<file path="config.mk">
export PLATFORM = ihp-sg13g2
export DESIGN_NAME = mole_spawner
export DESIGN_NICKNAME = d
export VERILOG_FILES = /design/src/rtl/mole_pkg.sv /design/src/rtl/lfsr16.sv /design/src/rtl/mole_spawner.sv
export SDC_FILE = /design/constraint.sdc
export NUM_CORES = 1
export LEC_CHECK = 0
export ABC_AREA = 0
export ABC_CLOCK_PERIOD_IN_PS = 3000
export BUFFER_PORTS_ARGS = -buffer_cell sg13g2_buf_2
export CORE_UTILIZATION = 35
export CTS_CLUSTER_SIZE = 4
export DETAILED_ROUTE_END_ITERATION = 10
export PLACE_DENSITY = 0.56
export SLEW_MARGIN = 30
export SYNTH_ARGS = -nofsm -noshare
export SYNTH_HDL_FRONTEND = slang
export SYNTH_SLANG_ARGS = --single-unit
</file>
<file path="constraint.sdc">
create_clock -name clk -period 3 [get_ports clk]
set_input_delay 0.6 -clock clk [delete_from_list [all_inputs] [get_ports clk]]
set_output_delay 0.6 -clock clk [all_outputs]
set_load 0.01 [all_outputs]
</file>
<file path="src/rtl/mole_pkg.sv">
// Shared types and constants for the whack-a-mole engine.
package mole_pkg;

    typedef enum logic [1:0] {IDLE, GAP, UP} mole_state_t;

    // Galois feedback mask for x^16 + x^14 + x^13 + x^11 (right-shifting form)
    localparam logic [15:0] LFSR_TAPS = 16'hB400;

    function automatic int hole_w(input int n);
        return $clog2(n);
    endfunction

endpackage

</file>
<file path="src/rtl/lfsr16.sv">
// Free-running 16-bit Galois LFSR; advances on every clock.
module lfsr16
    import mole_pkg::*;
#(
    parameter logic [15:0] SEED = 16'hACE1
) (
    input  logic        clk,
    input  logic        rst_n,
    output logic [15:0] q
);

    always_ff @(posedge clk or negedge rst_n) begin
        if (!rst_n) begin
            q <= SEED;
        end else if (q[0]) begin
            q <= (q >> 1) ^ LFSR_TAPS;
        end else begin
            q <= q >> 1;
        end
    end

endmodule

</file>
<file path="src/rtl/mole_spawner.sv">
// Whack-a-mole engine: random hole, up/gap timing, one-cycle hit/miss pulses.
// Define SPEEDUP_EN to shorten the up window after every hit.
module mole_spawner
    import mole_pkg::*;
#(
    parameter int          NUM_HOLES      = 4,
    parameter int          MOLE_UP_CYCLES = 50_000_000,
    parameter int          GAP_CYCLES     = 25_000_000,
    parameter logic [15:0] LFSR_SEED      = 16'hACE1
) (
    input  logic                 clk,
    input  logic                 rst_n,
    input  logic                 restart,
    input  logic                 enable,
    input  logic [NUM_HOLES-1:0] buttons,
    output logic [NUM_HOLES-1:0] mole_leds,
    output logic                 mole_hit,
    output logic                 mole_miss
);

    localparam int HW   = hole_w(NUM_HOLES);
    localparam int TMAX = (MOLE_UP_CYCLES > GAP_CYCLES) ? MOLE_UP_CYCLES : GAP_CYCLES;
    localparam int TW   = $clog2(TMAX + 1);

    localparam logic [TW-1:0] GAP_LAST = TW'(GAP_CYCLES - 1);
    localparam logic [TW-1:0] UP_FULL  = TW'(MOLE_UP_CYCLES);

    mole_state_t          state;
    logic [TW-1:0]        timer;
    logic [TW-1:0]        up_time;
    logic [HW-1:0]        prev_hole;
    logic [HW-1:0]        pick;
    logic [HW-1:0]        next_hole;
    logic [NUM_HOLES-1:0] sync1;
    logic [NUM_HOLES-1:0] sync2;
    logic [NUM_HOLES-1:0] btn_prev;
    logic [NUM_HOLES-1:0] btn_edge;
    logic [15:0]          lfsr;
    logic                 lfsr_unused;
    logic                 hit_now;

    lfsr16 #(.SEED(LFSR_SEED)) u_lfsr (
        .clk  (clk),
        .rst_n(rst_n),
        .q    (lfsr)
    );

    assign lfsr_unused = ^lfsr[15:HW];
    assign pick        = lfsr[HW-1:0];
    assign next_hole   = (pick == prev_hole) ? pick + HW'(1) : pick;

    // Edge is registered so a press reaches the FSM three edges after sampling
    always_ff @(posedge clk or negedge rst_n) begin
        if (!rst_n) begin
            sync1    <= '0;
            sync2    <= '0;
            btn_prev <= '0;
            btn_edge <= '0;
        end else begin
            sync1    <= buttons;
            sync2    <= sync1;
            btn_prev <= sync2;
            btn_edge <= sync2 & ~btn_prev;
        end
    end

    assign hit_now = (state == UP) && |(mole_leds & btn_edge);

`ifdef SPEEDUP_EN
    localparam logic [TW-1:0] UP_STEP  = TW'(MOLE_UP_CYCLES / 8);
    localparam logic [TW-1:0] UP_FLOOR = TW'(MOLE_UP_CYCLES / 4);

    always_ff @(posedge clk or negedge rst_n) begin
        if (!rst_n) begin
            up_time <= UP_FULL;
        end else if (restart) begin
            up_time <= UP_FULL;
        end else if (enable && hit_now) begin
            up_time <= (up_time >= UP_FLOOR + UP_STEP) ? up_time - UP_STEP : UP_FLOOR;
        end
    end
`else
    assign up_time = UP_FULL;
`endif

    always_ff @(posedge clk or negedge rst_n) begin
        if (!rst_n) begin
            state     <= IDLE;
            timer     <= '0;
            prev_hole <= '0;
            mole_leds <= '0;
            mole_hit  <= 1'b0;
            mole_miss <= 1'b0;
        end else begin
            mole_hit  <= 1'b0;
            mole_miss <= 1'b0;
            if (restart || !enable) begin
                state     <= (restart && enable) ? GAP : IDLE;
                timer     <= '0;
                mole_leds <= '0;
            end else begin
                unique case (state)
                    IDLE: begin
                        state <= GAP;
                        timer <= '0;
                    end
                    GAP: begin
                        if (timer == GAP_LAST) begin
                            state     <= UP;
                            timer     <= '0;
                            prev_hole <= next_hole;
                            mole_leds <= NUM_HOLES'(1) << next_hole;
                        end else begin
                            timer <= timer + TW'(1);
                        end
                    end
                    UP: begin
                        // a hit landing on the expiry cycle still counts as a hit
                        if (hit_now || timer == up_time - TW'(1)) begin
                            state     <= GAP;
                            timer     <= '0;
                            mole_leds <= '0;
                            mole_hit  <= hit_now;
                            mole_miss <= !hit_now;
                        end else begin
                            timer <= timer + TW'(1);
                        end
                    end
                    default: begin
                        state     <= IDLE;
                        mole_leds <= '0;
                    end
                endcase
            end
        end
    end

endmodule

</file>
==> results.sh <==
export IMPL_outcome="finished, violations left"
export IMPL_violations="fanout limit"
export IMPL_path_clk_slew_ns=0.03
export IMPL_cap_violations=0
export IMPL_grt_pass1_vias=2256
export IMPL_max_freq_mhz=554
export IMPL_drive_gt1_share_pct=9.71
export IMPL_core_rowCount=32
export IMPL_wl_um=8290
export IMPL_r2r_start="timer[2]"
export IMPL_critical_path_top_delay_family="simple AND/OR/NAND/NOR gates"
export IMPL_diodes=0
export IMPL_synth_seq_cells=68
export IMPL_start_util_pct=36.7
export IMPL_area_delta_synth_final_pct=10.6
export IMPL_cts_max_path_buffers=2
export IMPL_rsz0062_at_grt="no"
export IMPL_relSlewSlack_pct=84.0
export IMPL_design_die_area_sq_mm=0.0259
export IMPL_critical_path_class="reg -> reg"
export IMPL_firstDrtPassIters=4
export IMPL_cts_resized=0
export IMPL_htreeDepth=4
export IMPL_grt_pass1_wl_um=13800
export IMPL_nets=338
export IMPL_synth_avg_cell_area_sq_um=19.1
export IMPL_p_leak_nw=589
export IMPL_critPathRequiredTime_ns=3.21
export IMPL_synth_top_cells_by_count="dfrbpq_1 (68), nor3_1 (28), xnor2_1 (18), nand4_1 (17)"
export IMPL_place_area_sq_mm=0.00569
export IMPL_grt_start_max_net_pins=17
export IMPL_grt_total_usage_pct=4.61
export IMPL_hold_path_end="u_lfsr.q[5]"
export IMPL_ys_warn_count=1
export IMPL_fin_worst_skew_ns=0.00819
export IMPL_intPower_mw=1.64
export IMPL_crit_path_start_kind="flip-flop"
export IMPL_hold_viol=0
export IMPL_postCtsSetupBuffers=0
export IMPL_syn_nets=299
export IMPL_power_switching_mw=0.286
export IMPL_clockPowerShare_pct=34.9
export IMPL_fin_area_sq_mm=0.00615
export IMPL_synth_top_area_share_pct=60.0
export IMPL_dp_hpwl_um=5740
export IMPL_min_delay_path_depth=0
export IMPL_io_pins=14
export IMPL_dp_cells=311
export IMPL_reg2reg_depth=6
export IMPL_post_drt_wl_per_cell_um=24.4
export IMPL_r2r_end="timer[15]"
export IMPL_antenna_found_initial=0
export IMPL_seqPwrFrac_pct=63.3
export IMPL_via_per_inst=6.42
export IMPL_drt_iter0_drc=106
export IMPL_slew_viol_final=0
export IMPL_p_sw_share_pct=14.8
export IMPL_r2r_slack_ns=1.20
export IMPL_period_minus_slack_ns=1.80
export IMPL_final_cells=340
export IMPL_finalCritPeriodShare_pct=60.2
export IMPL_cts_root_buffer="buf_4"
export IMPL_vdd_drop_max_mv=3.27
export IMPL_worst_pin_slew_ns=0.402
export IMPL_cts_buffers=17
export IMPL_comb_power_share_pct=1.8
export IMPL_critPathMaxFanout=8
export IMPL_hold_class="reg -> reg"
export IMPL_cts_hold_buf=0
export IMPL_syn_cell_area_sq_mm=0.00556
export IMPL_worstHoldStart="u_lfsr.q[6]"
export IMPL_crit_chain="nand4_1 > nor2_2 > nand4_1 > a21oi_1 > buf_1 > nor3_1"
export IMPL_yosysMostFrequentCell="dfrbpq_1"
export IMPL_die_h_um=161
export IMPL_yosysSeqAreaShare_pct=60.0
export IMPL_synthCells=291
export IMPL_fanout_violations=1
export IMPL_die_w_um=161
export IMPL_core_area_sq_mm=0.0152
export IMPL_holdWs_ns=0.195
export IMPL_tap_cells=0
export IMPL_clk_latency_ns=0.33
export IMPL_setup_viol_count_final=0
export IMPL_startpoint="timer[2]"
export IMPL_synth_largest_area_cell="dfrbpq_1"
export IMPL_synth_cell_types=29
export IMPL_numClockSinks=68
export IMPL_gp_congestion=0.482
export IMPL_numPortBuffers=13
export IMPL_worst_path_max_delay_cell="a21oi_1"
export IMPL_grt_remaining_overflow=0
export IMPL_synthTopCellsByArea="dfrbpq_1 (60%), xnor2_1 (4.7%), nor3_1 (4.6%), nand4_1 (3.3%), nor4_1 (2.9%)"
export IMPL_cts_tree="built"
export IMPL_power_density_mw_per_mm2=314
export IMPL_ant_nets=0
export IMPL_path_buf_inv=1
export IMPL_crit_arrival_ns=2.01
export IMPL_synth_main_ff_cell="dfrbpq_1"
export IMPL_cp_end_kind="flip-flop"
export IMPL_cpPeakStageDelay_ns=0.34
export IMPL_vias=2184
export IMPL_finalSetupTns_ns=0
export IMPL_drc=0
export IMPL_cp_common_cell="nand4_1"
worst register-to-register path, delay by kind of cell, from the launching register on:
| family | cells | stage delay [ns] |
|---|---|---|
| buffers and inverters | 1 | 0.23 |
| DFF | 1 | 0.23 |
| AOI/OAI and AO/OA | 1 | 0.34 |
| and+or+nand+nor | 4 | 0.87 |
state kept, by name (all words and copies together), names as in the netlist:
register	flops
btn_edge	4
btn_prev	4
mole_hit	1
mole_leds	4
mole_miss	1
prev_hole	2
state	2
sync1	4
sync2	4
timer	26
u_lfsr.q	16
worst max path at each step:
stage | end | cells past startpoint
after floorplan | timer[24] | 7
after global placement | timer[7] | 6
after detailed placement | timer[8] | 6
after CTS | timer[15] | 6
after global routing | timer[3] | 6
final | timer[15] | 6
area by class of cell:
| type | count | area (sq um) |
|---|---|---|
| Sequential cell | 68 | 3330 |
| Multi-Input combinational cell | 194 | 2000 |
| Clock inverter | 12 | 65.3 |
| Clock buffer | 17 | 392 |
| Timing Repair Buffer | 35 | 278 |
| Inverter | 14 | 76.2 |
| Fill cell | 927 | 9010 |
per-layer routing:
layer / wire length [um] / global-route usage, %
Metal5: 0 / 0
Metal4: 129 / 0
Metal3: 3780 / 7.48
Metal2: 4380 / 11.4
metrics by stage:
step	utilization [%]	setup WS [ns]	total power [mW]
floorplan	-	1.49	1.25
global placement	37.5	1.22	1.27
detailed placement	37.5	1.18	1.27
CTS	40.6	1.16	1.94
global route	40.6	1.04	1.99
finish	40.6	1.20	1.93
power groups by stage:
stage | clock, mW | sequential, mW | combinational, mW
4_1_cts | 0.688 | 1.22 | 0.0352
3_5_place_dp | 0 | 1.23 | 0.0352
3_3_place_gp | 0 | 1.23 | 0.0347
2_1_floorplan | 0 | 1.23 | 0.0163
6_report | 0.673 | 1.22 | 0.0343
5_1_grt | 0.731 | 1.22 | 0.0384
logic make-up after synthesis:
logic type / share of synthesized area (%)
DFF: 60.0
AOI/OAI and AO/OA: 4.37
xor gates and xnor gates: 7.58
buffers and inverters: 3.98
and+or+nand+nor: 24.1
cells in the final DEF, fill, tap and decap left out, types with 2 or more instances in the layout:
| master | instances |
|---|---|
| a21o_1 | 3 |
| a21oi_1 | 9 |
| a22oi_1 | 3 |
| and2_1 | 9 |
| and3_1 | 3 |
| buf_1 | 22 |
| buf_2 | 13 |
| buf_8 | 16 |
| dfrbpq_1 | 68 |
| inv_1 | 26 |
| nand2_1 | 15 |
| nand2b_1 | 9 |
| nand3_1 | 15 |
| nand4_1 | 17 |
| nor2_1 | 9 |
| nor2b_1 | 8 |
| nor3_1 | 28 |
| nor4_1 | 15 |
| o21ai_1 | 10 |
| or2_1 | 3 |
| or3_1 | 2 |
| or4_1 | 2 |
| xnor2_1 | 18 |
| xor2_1 | 11 |
Power figures use the tool's default switching activity.
